**config.mk**
```make
export PLATFORM = ihp-sg13g2
export DESIGN_NAME = instr_sequencer_flat
export DESIGN_NICKNAME = d
export VERILOG_FILES = /design/src/rtl/instr_sequencer_if.sv /design/src/rtl/instr_sequencer.sv /design/src/flat_wrapper.sv
export SDC_FILE = /design/constraint.sdc
export NUM_CORES = 1
export LEC_CHECK = 0
export ABC_AREA = 1
export BUFFER_PORTS_ARGS = -buffer_cell sg13g2_buf_4
export CORE_UTILIZATION = 30
export CTS_CLUSTER_SIZE = 4
export DETAILED_ROUTE_END_ITERATION = 10
export GPL_ROUTABILITY_DRIVEN = 0
export PLACE_DENSITY = 0.54
export SYNTH_ARGS = -nofsm -noshare
export SYNTH_HDL_FRONTEND = slang
export SYNTH_SLANG_ARGS = --single-unit
```
**constraint.sdc**
```tcl
create_clock -name clk -period 2.8 [get_ports clk]
set_clock_uncertainty 0.1 [all_clocks]
set_input_delay 0.56 -clock clk [delete_from_list [all_inputs] [get_ports clk]]
set_output_delay 0.56 -clock clk [all_outputs]
set_load 0.005 [all_outputs]
```
**src/rtl/instr_sequencer_if.sv**
```systemverilog
// Sequencer <-> core/imem signal bundle for the multi-cycle MIPS sequencer.
// Latency: n/a (wiring only).
// Backpressure: imem_req held until imem_ack; no other stalls.
// master modport: sequencer side (drives pc, imem_req, ir_load, wR_en, wMD_en, busy, illegal, state).
// slave modport : environment side (drives run, step, imem_ack, selAddrMI, wR_cu, wMD_cu, br_off, jmp_addr).
interface instr_sequencer_if #(
    parameter int PC_W  = 8,
    parameter int OFF_W = 4
);
    logic             run;
    logic             step;
    logic             imem_ack;
    logic [1:0]       selAddrMI;
    logic             wR_cu;
    logic             wMD_cu;
    logic [OFF_W-1:0] br_off;
    logic [PC_W-1:0]  jmp_addr;

    logic [PC_W-1:0]  pc;
    logic             imem_req;
    logic             ir_load;
    logic             wR_en;
    logic             wMD_en;
    logic             busy;
    logic             illegal;
    logic [2:0]       state;

    modport master (
        input  run, step, imem_ack, selAddrMI, wR_cu, wMD_cu, br_off, jmp_addr,
        output pc, imem_req, ir_load, wR_en, wMD_en, busy, illegal, state
    );

    modport slave (
        output run, step, imem_ack, selAddrMI, wR_cu, wMD_cu, br_off, jmp_addr,
        input  pc, imem_req, ir_load, wR_en, wMD_en, busy, illegal, state
    );
endinterface

```
**src/rtl/instr_sequencer.sv**
```systemverilog
// Multi-cycle instruction sequencer: owns PC, steps FETCH/DECODE/EXEC/WB, gates write strobes.
// Latency: 4 cycles per instruction when imem_ack returns in the first FETCH cycle.
// Backpressure: stalls in FETCH (imem_req held, pc stable) until imem_ack.
// Ports: clk, rst_n (async active-low), bus (instr_sequencer_if.master).
// Optional: define SEQ_RETIRE_CNT_EN to add a 16-bit 'retired' instruction counter output.
module instr_sequencer #(
    parameter int              PC_W   = 8,
    parameter int              OFF_W  = 4,
    parameter logic [PC_W-1:0] RST_PC = '0
) (
    input  logic                clk,
    input  logic                rst_n,
    instr_sequencer_if.master   bus
`ifdef SEQ_RETIRE_CNT_EN
    ,
    output logic [15:0]         retired
`endif
);

    typedef enum logic [2:0] {
        S_IDLE   = 3'd0,
        S_FETCH  = 3'd1,
        S_DECODE = 3'd2,
        S_EXEC   = 3'd3,
        S_WB     = 3'd4
    } state_t;

    state_t          state_q, state_d;
    logic [PC_W-1:0] pc_q, pc_d;
    logic            step_q, step_d;
    logic            illegal_q, illegal_d;
    logic            wr_en_q, wmd_en_q;

    logic [PC_W-1:0] pc_inc;
    logic [PC_W-1:0] off_sext;

    assign pc_inc   = pc_q + PC_W'(1);
    assign off_sext = {{(PC_W-OFF_W){bus.br_off[OFF_W-1]}}, bus.br_off};

    always_ff @(posedge clk or negedge rst_n) begin
        if (!rst_n) begin
            state_q   <= S_IDLE;
            pc_q      <= RST_PC;
            step_q    <= 1'b0;
            illegal_q <= 1'b0;
            wr_en_q   <= 1'b0;
            wmd_en_q  <= 1'b0;
        end else begin
            state_q   <= state_d;
            pc_q      <= pc_d;
            step_q    <= step_d;
            illegal_q <= illegal_d;
            // Captured on the EXEC->WB edge so the strobes are high for the WB cycle only.
            wr_en_q   <= (state_q == S_EXEC) && bus.wR_cu;
            wmd_en_q  <= (state_q == S_EXEC) && bus.wMD_cu;
        end
    end

    always_comb begin
        state_d   = state_q;
        pc_d      = pc_q;
        step_d    = step_q;
        illegal_d = illegal_q;
        case (state_q)
            S_IDLE: begin
                if (bus.run) begin
                    state_d = S_FETCH;
                    step_d  = 1'b0;
                end else if (bus.step) begin
                    state_d = S_FETCH;
                    step_d  = 1'b1;
                end
            end
            S_FETCH: begin
                if (bus.imem_ack) begin
                    state_d = S_DECODE;
                end
            end
            S_DECODE: state_d = S_EXEC;
            S_EXEC:   state_d = S_WB;
            S_WB: begin
                case (bus.selAddrMI)
                    2'b01: pc_d = pc_inc;
                    2'b10: pc_d = pc_inc + off_sext;
                    2'b11: pc_d = bus.jmp_addr;
                    default: begin
                        // Illegal select still advances sequentially so execution continues.
                        pc_d      = pc_inc;
                        illegal_d = 1'b1;
                    end
                endcase
                state_d = (step_q || !bus.run) ? S_IDLE : S_FETCH;
                step_d  = 1'b0;
            end
            default: state_d = S_IDLE;
        endcase
    end

    assign bus.pc       = pc_q;
    assign bus.imem_req = (state_q == S_FETCH);
    assign bus.ir_load  = (state_q == S_FETCH) && bus.imem_ack;
    assign bus.wR_en    = wr_en_q;
    assign bus.wMD_en   = wmd_en_q;
    assign bus.busy     = (state_q != S_IDLE);
    assign bus.illegal  = illegal_q;
    assign bus.state    = state_q;

`ifdef SEQ_RETIRE_CNT_EN
    logic [15:0] retired_q;

    // One count per WB cycle; a reset before WB discards the instruction uncounted.
    always_ff @(posedge clk or negedge rst_n) begin
        if (!rst_n) begin
            retired_q <= 16'h0000;
        end else if (state_q == S_WB) begin
            retired_q <= retired_q + 16'h0001;
        end
    end

    assign retired = retired_q;
`endif

endmodule
```
**src/flat_wrapper.sv**
```systemverilog
// flat-port wrapper written by rule: the top's interface ports become plain ports
module instr_sequencer_flat 
#(
    parameter int              PC_W   = 8,
    parameter int              OFF_W  = 4,
    parameter logic [PC_W-1:0] RST_PC = '0
)
  (clk, rst_n, bus_run, bus_step, bus_imem_ack, bus_selAddrMI, bus_wR_cu, bus_wMD_cu, bus_br_off, bus_jmp_addr, bus_pc, bus_imem_req, bus_ir_load, bus_wR_en, bus_wMD_en, bus_busy, bus_illegal, bus_state);
  instr_sequencer_if #(.PC_W(PC_W), .OFF_W(OFF_W)) bus_i ();
  input  logic clk;
  input  logic rst_n;
  input wire logic [$bits(bus_i.run)-1:0] bus_run;
  input wire logic [$bits(bus_i.step)-1:0] bus_step;
  input wire logic [$bits(bus_i.imem_ack)-1:0] bus_imem_ack;
  input wire logic [$bits(bus_i.selAddrMI)-1:0] bus_selAddrMI;
  input wire logic [$bits(bus_i.wR_cu)-1:0] bus_wR_cu;
  input wire logic [$bits(bus_i.wMD_cu)-1:0] bus_wMD_cu;
  input wire logic [$bits(bus_i.br_off)-1:0] bus_br_off;
  input wire logic [$bits(bus_i.jmp_addr)-1:0] bus_jmp_addr;
  output wire logic [$bits(bus_i.pc)-1:0] bus_pc;
  output wire logic [$bits(bus_i.imem_req)-1:0] bus_imem_req;
  output wire logic [$bits(bus_i.ir_load)-1:0] bus_ir_load;
  output wire logic [$bits(bus_i.wR_en)-1:0] bus_wR_en;
  output wire logic [$bits(bus_i.wMD_en)-1:0] bus_wMD_en;
  output wire logic [$bits(bus_i.busy)-1:0] bus_busy;
  output wire logic [$bits(bus_i.illegal)-1:0] bus_illegal;
  output wire logic [$bits(bus_i.state)-1:0] bus_state;
  assign bus_i.run = bus_run;
  assign bus_i.step = bus_step;
  assign bus_i.imem_ack = bus_imem_ack;
  assign bus_i.selAddrMI = bus_selAddrMI;
  assign bus_i.wR_cu = bus_wR_cu;
  assign bus_i.wMD_cu = bus_wMD_cu;
  assign bus_i.br_off = bus_br_off;
  assign bus_i.jmp_addr = bus_jmp_addr;
  assign bus_pc = bus_i.pc;
  assign bus_imem_req = bus_i.imem_req;
  assign bus_ir_load = bus_i.ir_load;
  assign bus_wR_en = bus_i.wR_en;
  assign bus_wMD_en = bus_i.wMD_en;
  assign bus_busy = bus_i.busy;
  assign bus_illegal = bus_i.illegal;
  assign bus_state = bus_i.state;
  instr_sequencer #(.PC_W(PC_W), .OFF_W(OFF_W), .RST_PC(RST_PC)) u_core (.clk(clk), .rst_n(rst_n), .bus(bus_i));
endmodule
```
==> results of run 1 <==
## layer usage
layer	vias up	track usage, %
Metal1	562	-
Metal2	447	11.01
Metal3	4	7.905
Metal4	0	0
Metal5	-	0
## area by class of cell
class | instances | area, um2
timing repair buffer | 39 | 551.6
sequential | 15 | 734.8
fill | 400 | 3440
clock inverter | 1 | 5.443
inverter | 24 | 134.3
multi-input combinational | 101 | 1012
clock buffer | 5 | 72.58
## stage by stage
stage	util (%)	instance area [um2]	power, mW	cells
final	42.20	2511	1.156	185
after global routing	42.20	2511	1.255	185
after CTS	42.20	2511	1.168	185
after detailed placement	40.88	2433	1.046	179
after global placement	40.88	2433	1.043	179
after floorplan	-	1889	0.8259	141
## sequential cells by signal, summed over array words and instances, names as in the netlist
signal / flops
u_core.bus.wR_en: 1
u_core.bus.illegal: 1
u_core.bus.wMD_en: 1
u_core.bus.pc: 8
u_core.bus.state: 3
u_core.step_q: 1
## worst max-delay path, cell delays in order
cell	delay [ps]
buf_4	60
inv_1	40
nor2_1	110
a21oi_1	120
o21ai_1	150
nand2_2	80
nand2_2	50
nand2_2	50
nand2_2	40
nand2_2	60
nand2_2	40
nand2_2	60
nand3_1	50
nand3_1	80
a21oi_1	70
## worst max path at each step
stage,startpoint,to,slack (ps),cells past startpoint
final,bus_br_off[0],u_core.bus.pc[7],1140,15
after floorplan,bus_br_off[0],u_core.bus.pc[7],1140,14
after global placement,bus_br_off[0],u_core.bus.pc[7],990,15
after CTS,u_core.bus.pc[0],u_core.bus.pc[6],1140,12
after global routing,u_core.bus.pc[0],u_core.bus.pc[7],900,13
after detailed placement,bus_br_off[0],u_core.bus.pc[7],960,15
## power by group through the flow
stage	Sequential [mW]	Combinational (mW)	Clock, mW
floorplan	0.465	0.361	0
global placement	0.475	0.568	0
detailed placement	0.475	0.571	0
CTS	0.473	0.572	0.123
global route	0.483	0.636	0.136
finish	0.471	0.567	0.119
## cell families (layout without fill, tap and decap cells)
group                  Yosys count  count (layout)  synth area share (%)
AO/OA/AOI/OAI                   27              27                 15.36
XOR/XNOR                        12              12                 9.223
buffers and inverters           25              69                 7.494
flip-flops                      15              15                 38.91
AND/OR/NAND/NOR                 62              62                 29.02
## placed cells by master (no fill, tap or decap), types with 3 or more instances in the layout
cell type  instances
o21ai_1            8
nor2b_1            3
nand2_1           17
and2_1             3
nand2b_1           5
nor2_1            10
nor3_1             4
xnor2_1           11
nand2_2            8
a221oi_1           5
buf_4             42
nor2_2             3
a22oi_1            8
dfrbpq_1          15
inv_1             23
nand3_1            6
a21oi_1            5
==> results_dict.tcl, run 1 <==
set metrics [dict create \
    hold_class "reg -> reg" \
    dieArea_um2 13070 \
    yosysTopAreaCell "dfrbpq_1" \
    internal_power_mw 0.7713 \
    period_minus_slack_ps 1665 \
    setup_ws_ps 1135 \
    whs_endpoint "u_core.step_q" \
    drtIter0Drc 65 \
    post-cts-setup-buffers 0 \
    ys.flop_type "dfrbpq_1" \
    irDropWorstVdd_uv 3466 \
    n_antenna_cell 0 \
    pre_cts_ws_ps 961.9 \
    crit_required_ps 2760 \
    tritoncts "built" \
    core_um2 5951 \
    start_kind "input port" \
    grt_max_degree 9 \
    post-synth-top-count-cell "inv_1" \
    worstMarginPinSlew_ps 248.1 \
    wl_metal4_um 20 \
    drive_above_1_share_pct 30.27 \
    io_pins 38 \
    routed_wirelength_um 3960 \
    vias 1013 \
    final_max_slew_viol_count 0 \
    die_w_um 114.3 \
    syn_inst 141 \
    hold_ws_ps 187.4 \
    path_class "in -> reg" \
    cap_violations 0 \
    combPwrFrac_pct 49.0 \
    routedLengthmetal2_um 2028 \
    final-setup-viol-count 0 \
    crit_path_max_fanout 3 \
    fin_tns_setup_ps 0 \
    fp-row-count 20 \
    finalCritPeriodShare_pct 59.45 \
    highest_layer "Metal4" \
    ant_nets 0 \
    hold_start "u_core.step_q" \
    grt_pass1_wl_um 6595 \
    synth_seq_cells 15 \
    grt_overflow 0 \
    synthDistinctLibCells 22 \
    end_kind "flop" \
    drv_fanout 0 \
    relSlewSlack_pct 90.10 \
    ctsResizeCount 0 \
    tap_cells 0 \
    seqPwrFrac_pct 40.7 \
    h-tree-depth 2 \
    final_nets 207 \
    yosysWarnings 1 \
    synth_area_per_cell_um2 13.40 \
    cts-root-buf "buf_4" \
    routed-wl-metal3_um 1911 \
    syn_area_um2 1889 \
    finalHoldViolCount 0 \
    reg2reg_slack_ps 1150 \
    clkSlewWorstSetupHoldPaths_ps 40 \
    synthTopCellsByCount "22 x inv_1, 17 x nand2_1, 15 x dfrbpq_1" \
    first_global_vias 1162 \
    dp_hpwl_um 3358 \
    track_usage_pct 4.643 \
    clockBufferDepth 2 \
    io_buffers 37 \
    power_density_nw_per_um2 460.5 \
    status "completed" \
    syn_nets 162 \
    dieHeight_um 114.3 \
    numCtsBuffers 5 \
    initial_core_util_pct 31.74 \
    clockPowerShare_pct 10.3 \
    antenna_found_initial 0 \
    p_leak_nw 225.9 \
    routed_via_density 5.476 \
    drc 0 \
    rr_startpoint "u_core.bus.pc[0]" \
    rsz0062_at_grt "no" \
    reg2regPathDepth 13 \
    wl_per_cell_um 21.41 \
    p_sw_share_pct 33.29 \
    synth-seq-area-share_pct 38.91 \
    area_growth_pct 32.95 \
    arrival_ps 1620 \
    yosys.area.top_type_share_pct 38.91 \
    clock-sinks 15 \
    cts_hold_buf 0 \
    min_path_cells 2 \
    clock_latency_ps 180 \
    fmax_ghz 0.6008 \
    switchingPower_mw 0.3850 \
    synthTopCellsByArea "dfrbpq_1 39%, xnor2_1 8.5%, nand2_1 6.5%, inv_1 6.3%, nand2_2 4.6%" \
    r2r_end "u_core.bus.pc[7]" \
    dr.pass1.iters 4 \
]
(Power assumes the default switching activity.)
==> inputs of run 2 (changes only) <==
==> constraint.sdc (replaced) <==
create_clock -name clk -period 1.65 [get_ports clk]
set_clock_uncertainty 0.1 [all_clocks]
set_input_delay 0.33 -clock clk [delete_from_list [all_inputs] [get_ports clk]]
set_output_delay 0.33 -clock clk [all_outputs]
set_load 0.005 [all_outputs]
==> results_dict.tcl, run 2 (synthesized netlist as in run 1, its figures left out) <==
set metrics [dict create \
    status "completed" \
    dieHeight_um 114.3 \
    track_usage_pct 4.852 \
    multi_input_area_um2 1036 \
    drtIter0Drc 65 \
    cap_violations 0 \
    die_w_um 114.3 \
    rsz0062_at_grt "yes" \
    finalHoldViolCount 0 \
    worstMarginPinSlew_ps 242.6 \
    irDropWorstVdd_uv 6089 \
    final-setup-viol-count 0 \
    cp_common_cell "nand2_2" \
    clock_latency_ps 190 \
    crit_end "u_core.bus.pc[7]" \
    layout_common_cells "42 x buf_4, 23 x inv_1, 13 x nand2_1, 13 x dfrbpq_1, 12 x nand2_2" \
    fmax_ghz 0.6539 \
    first_global_vias 1138 \
    grtUsagemetal2_pct 11.16 \
    layout.cells.non_filler 195 \
    reg2regPathDepth 16 \
    dr.pass1.iters 5 \
    io_pins 38 \
    n_antenna_cell 0 \
    core_um2 5951 \
    initial_core_util_pct 31.74 \
    slowest_delay_ps 190 \
    tritoncts "built" \
    hold_class "reg -> reg" \
    dieArea_um2 13070 \
    clkSlewWorstSetupHoldPaths_ps 40 \
    start_kind "flop" \
    finalCritPeriodShare_pct 92.69 \
    cp.depth 16 \
    place_inst 185 \
    arrival_ps 1490 \
    crit_chain "buf_8 -> xnor2_1 -> nand2_2 -> a21oi_2 -> o21ai_1 -> nand2_2 -> nand2_2 -> nand2_2 -> nand2_2 -> nand2_2 -> nand2_2 -> nand2_2 -> nand2_1 -> nand2_1 -> nand3_1 -> a21oi_1" \
    p_leak_nw 219.0 \
    antenna_found_initial 0 \
    clockBufferDepth 2 \
    h-tree-depth 2 \
    numCtsBuffers 5 \
    crit_path_max_fanout 4 \
    path_delay_family "simple AND/OR/NAND/NOR gates" \
    n_fill_cell 389 \
    final_max_slew_viol_count 0 \
    cts-root-buf "buf_4" \
    relSlewSlack_pct 90.32 \
    wl_per_cell_um 22.21 \
    layout_commonest_cell "buf_4" \
    grt_pass1_wl_um 6811 \
    rr_startpoint "u_core.bus.pc[1]" \
    period_minus_slack_ps 1529 \
    drv_fanout 0 \
    startpoint "u_core.bus.pc[1]" \
    grt_overflow 0 \
    ant_nets 0 \
    reg2reg_slack_ps 120 \
    largest_register_ffs 8 \
    io_buffers 37 \
    final_nets 217 \
    regArea_um2 738.5 \
    grt.busiest_layer "Metal2" \
    crit_required_ps 1610 \
    drive_above_1_share_pct 34.87 \
    cpMaxStageDelayCell "dfrbpq_2" \
    fp-row-count 20 \
    grt_util_metal4_pct 0 \
    routed_via_density 5.405 \
    tap_cells 0 \
    metal3_usage_pct 8.526 \
    hold_start "u_core.step_q" \
    area_growth_pct 40.15 \
    end_kind "flop" \
    drc 0 \
    clock-sinks 15 \
    crit_buf_inv 1 \
    grt_max_degree 9 \
    vias 1054 \
    power_density_nw_per_um2 800.5 \
    dp_hpwl_um 3539 \
    hold_ws_ps 186.4 \
    r2r_end "u_core.bus.pc[7]" \
    routed_wirelength_um 4331 \
    path_class "reg -> reg" \
]
-- run 2: cell types whose count changed in the layout (fill, tap and decap cells not counted), moves of 2 or more --
| cell | delta |
|---|---|
| nand2_2 | +4 |
| nand2_1 | -4 |
| buf_8 | +2 |
| dfrbpq_1 | -2 |
| buf_2 | +2 |
| dfrbpq_2 | +2 |
| buf_1 | +6 |
-- run 2: metrics by stage --
stage	power [mW]	TNS (ps)	worst slack [ps]	util, %	area, um2
detailed placement	1.812	0	44.49	41.65	2478
global placement	1.801	0	67.06	41.65	2478
floorplan	1.402	0	195.9	-	1889
global route	2.288	-10.37	-10.37	44.48	2647
CTS	2.026	0	51.47	42.96	2556
finish	2.119	0	120.6	44.48	2647
-- run 2: layer usage --
metal   wire length (um)  up-vias
Metal5                 0        -
Metal4                25        0
Metal3              2077        8
Metal2              2229      463
Metal1                 -      583
-- run 2: worst min path at each step --
stage	to	cells after the start
floorplan	u_core.step_q	2
global placement	u_core.step_q	2
detailed placement	u_core.step_q	2
CTS	u_core.step_q	2
global route	u_core.bus.wMD_en	2
finish	u_core.step_q	2
-- run 2: repair_timing --
item	in CTS	in global routing
setup buffers	0	4
setup endpoints to repair	0	2
gates resized for setup	0	13
hold buffers	0	0
-- run 2: worst min-delay path: stages, from the launching register on --
cell and delay, ps:
dfrbpq_1 180, a21oi_1 40, nor2b_1 30
-- run 2: final cells by class --
type                       count  area share, %
multi-input combinational    101          39.14
sequential                    15          27.90
timing repair buffer          49          24.95
inverter                      24          5.072
clock buffer                   5          2.742
clock inverter                 1         0.2056
-- run 2: report_power, final --
part	switching (mW)	internal, mW
combinational	0.543	0.576
sequential	0.0776	0.719
clock	0.0903	0.113
total	0.711	1.41
==> inputs of run 3 (changes only) <==
--- a/config.mk
+++ b/config.mk
@@ -11,7 +11,7 @@
 export CTS_CLUSTER_SIZE = 4
 export DETAILED_ROUTE_END_ITERATION = 10
 export GPL_ROUTABILITY_DRIVEN = 0
-export PLACE_DENSITY = 0.54
+export PLACE_DENSITY = 0.56
 export SYNTH_ARGS = -nofsm -noshare
 export SYNTH_HDL_FRONTEND = slang
 export SYNTH_SLANG_ARGS = --single-unit
==> constraint.sdc (replaced) <==
create_clock -name clk -period 1.4 [get_ports clk]
set_clock_uncertainty 0.1 [all_clocks]
set_input_delay 0.28 -clock clk [delete_from_list [all_inputs] [get_ports clk]]
set_output_delay 0.28 -clock clk [all_outputs]
set_load 0.005 [all_outputs]
==> results_dict.tcl, run 3 (synthesized netlist as in run 1, its figures left out) <==
set metrics [dict create \
    startpoint "u_core.bus.pc[1]" \
    drv_fanout 0 \
    cap_violations 0 \
    drtIter0Drc 95 \
    internal_power_mw 1.922 \
    grt_overflow 0 \
    end_kind "flop" \
    numCtsBuffers 5 \
    dp_hpwl_um 3753 \
    routed_wirelength_um 5035 \
    final-setup-viol-count 5 \
    clockBufferDepth 2 \
    core_um2 5951 \
    dr.pass1.iters 4 \
    start_kind "flop" \
    wl_per_cell_um 21.16 \
    largest_register_ffs 8 \
    power_density_nw_per_um2 987.2 \
    n_fill_cell 380 \
    initial_core_util_pct 31.74 \
    clock_latency_ps 190 \
    relSlewSlack_pct 88.98 \
    hold_ws_ps 148.5 \
    worstMarginPinSlew_ps 276.2 \
    seqPwrFrac_pct 32.0 \
    layout_commonest_cell "buf_1" \
    crit_required_ps 1370 \
    drive_above_1_share_pct 28.15 \
    r2r_end "u_core.bus.pc[7]" \
    clkSlewWorstSetupHoldPaths_ps 40 \
    switchingPower_mw 0.9993 \
    ant_nets 0 \
    irDropWorstVdd_uv 29200 \
    rr_startpoint "u_core.bus.pc[1]" \
    tap_cells 0 \
    path_class "reg -> reg" \
    crit_end "u_core.bus.pc[7]" \
    final_max_slew_viol_count 0 \
    dieArea_um2 13070 \
    area_growth_pct 56.68 \
    h-tree-depth 2 \
    placed_area_um2 2638 \
    layout_common_cells "50 x buf_1, 43 x buf_4, 23 x inv_1" \
    violations "negative setup slack" \
    fp-row-count 20 \
    track_usage_pct 5.702 \
    dieHeight_um 114.3 \
    fin_tns_setup_ps -627.4 \
    fmax_ghz 0.6345 \
    status "finished with violations" \
    reg2reg_slack_ps -180 \
    reg2regPathDepth 17 \
    drc 0 \
    vias 1205 \
    n_antenna_cell 0 \
    final_util_pct 49.73 \
    tritoncts "built" \
    first_global_vias 1287 \
    period_minus_slack_ps 1576 \
    hold_class "in -> reg" \
    io_buffers 37 \
    finalCritPeriodShare_pct 112.6 \
    die_w_um 114.3 \
    io_pins 38 \
    rsz0062_at_grt "yes" \
    grt_max_degree 9 \
    cts-root-buf "buf_4" \
    setup_ws_ps -176.0 \
    p_sw_share_pct 34.20 \
    clockPowerShare_pct 9.3 \
    fin_area_um2 2959 \
    cts_hold_buf 0 \
    pre_cts_ws_ps -114.6 \
    crit_path_max_fanout 3 \
    antenna_found_initial 0 \
    p_leak_nw 203.1 \
    routed_via_density 5.063 \
    combPwrFrac_pct 58.7 \
    final_nets 258 \
    grt_pass1_wl_um 8006 \
    finalHoldViolCount 0 \
    clock-sinks 15 \
    arrival_ps 1550 \
]
==> run 3: per-stage QoR <==
step | cells | total power, mW
after CTS | 238 | 2.830
after floorplan | 141 | 1.658
final | 238 | 2.921
after global routing | 238 | 3.171
after detailed placement | 205 | 2.326
after global placement | 205 | 2.283
==> run 3: metal layers <==
metal | part of all wire [%] | track usage [%] | wire (um) | vias to the layer above
Metal1 | - | - | - | 669
Metal2 | 52 | 14.73 | 2641 | 500
Metal3 | 44 | 8.724 | 2201 | 36
Metal4 | 3.8 | 0.07366 | 192 | 0
Metal5 | 0 | 0 | 0 | -
==> run 3: timing repair <==
action                     in CTS  in global routing
pin swaps                      12                  7
setup buffers                  25                  4
resized for setup               2                  5
setup endpoints to repair       3                  6
==> run 3: final cells by class <==
type / instances / area (um2) / share of cell area (%)
Clock buffer: 7 / 87.09 / 2.943
Sequential cell: 15 / 738.5 / 24.95
Timing Repair Buffer: 90 / 965.3 / 32.62
Multi-Input combinational cell: 101 / 1029 / 34.76
Clock inverter: 1 / 5.443 / 0.1839
Inverter: 24 / 134.3 / 4.537
==> run 3: power by group through the flow <==
stage / clock [mW] / combinational (mW) / sequential (mW)
finish: 0.270 / 1.71 / 0.936
global route: 0.302 / 1.91 / 0.959
detailed placement: 0 / 1.39 / 0.941
CTS: 0.278 / 1.62 / 0.935
global placement: 0 / 1.35 / 0.938
floorplan: 0 / 0.722 / 0.936
==> run 3: worst max-delay path: stages, from the launching register on <==
cell and delay (ps):
dfrbpq_2 200, buf_8 80, xnor2_1 120, buf_1 100, nor2_2 70, a21oi_2 40
o21ai_1 150, nand2_2 80, nand2_2 40, nand2_2 60, nand2_2 40, nand2_2 50
nand2_2 40, nand2_2 60, nand2_1 60, nand2_2 40, nand3_1 50, a21oi_1 60
==> run 3: worst min-delay path by stage <==
stage | from | end | depth (start not counted)
floorplan | u_core.step_q | u_core.step_q | 2
global placement | u_core.step_q | u_core.step_q | 2
detailed placement | u_core.step_q | u_core.step_q | 2
CTS | bus_wR_cu | u_core.bus.wR_en | 2
global route | bus_wR_cu | u_core.bus.wR_en | 2
finish | bus_wR_cu | u_core.bus.wR_en | 2
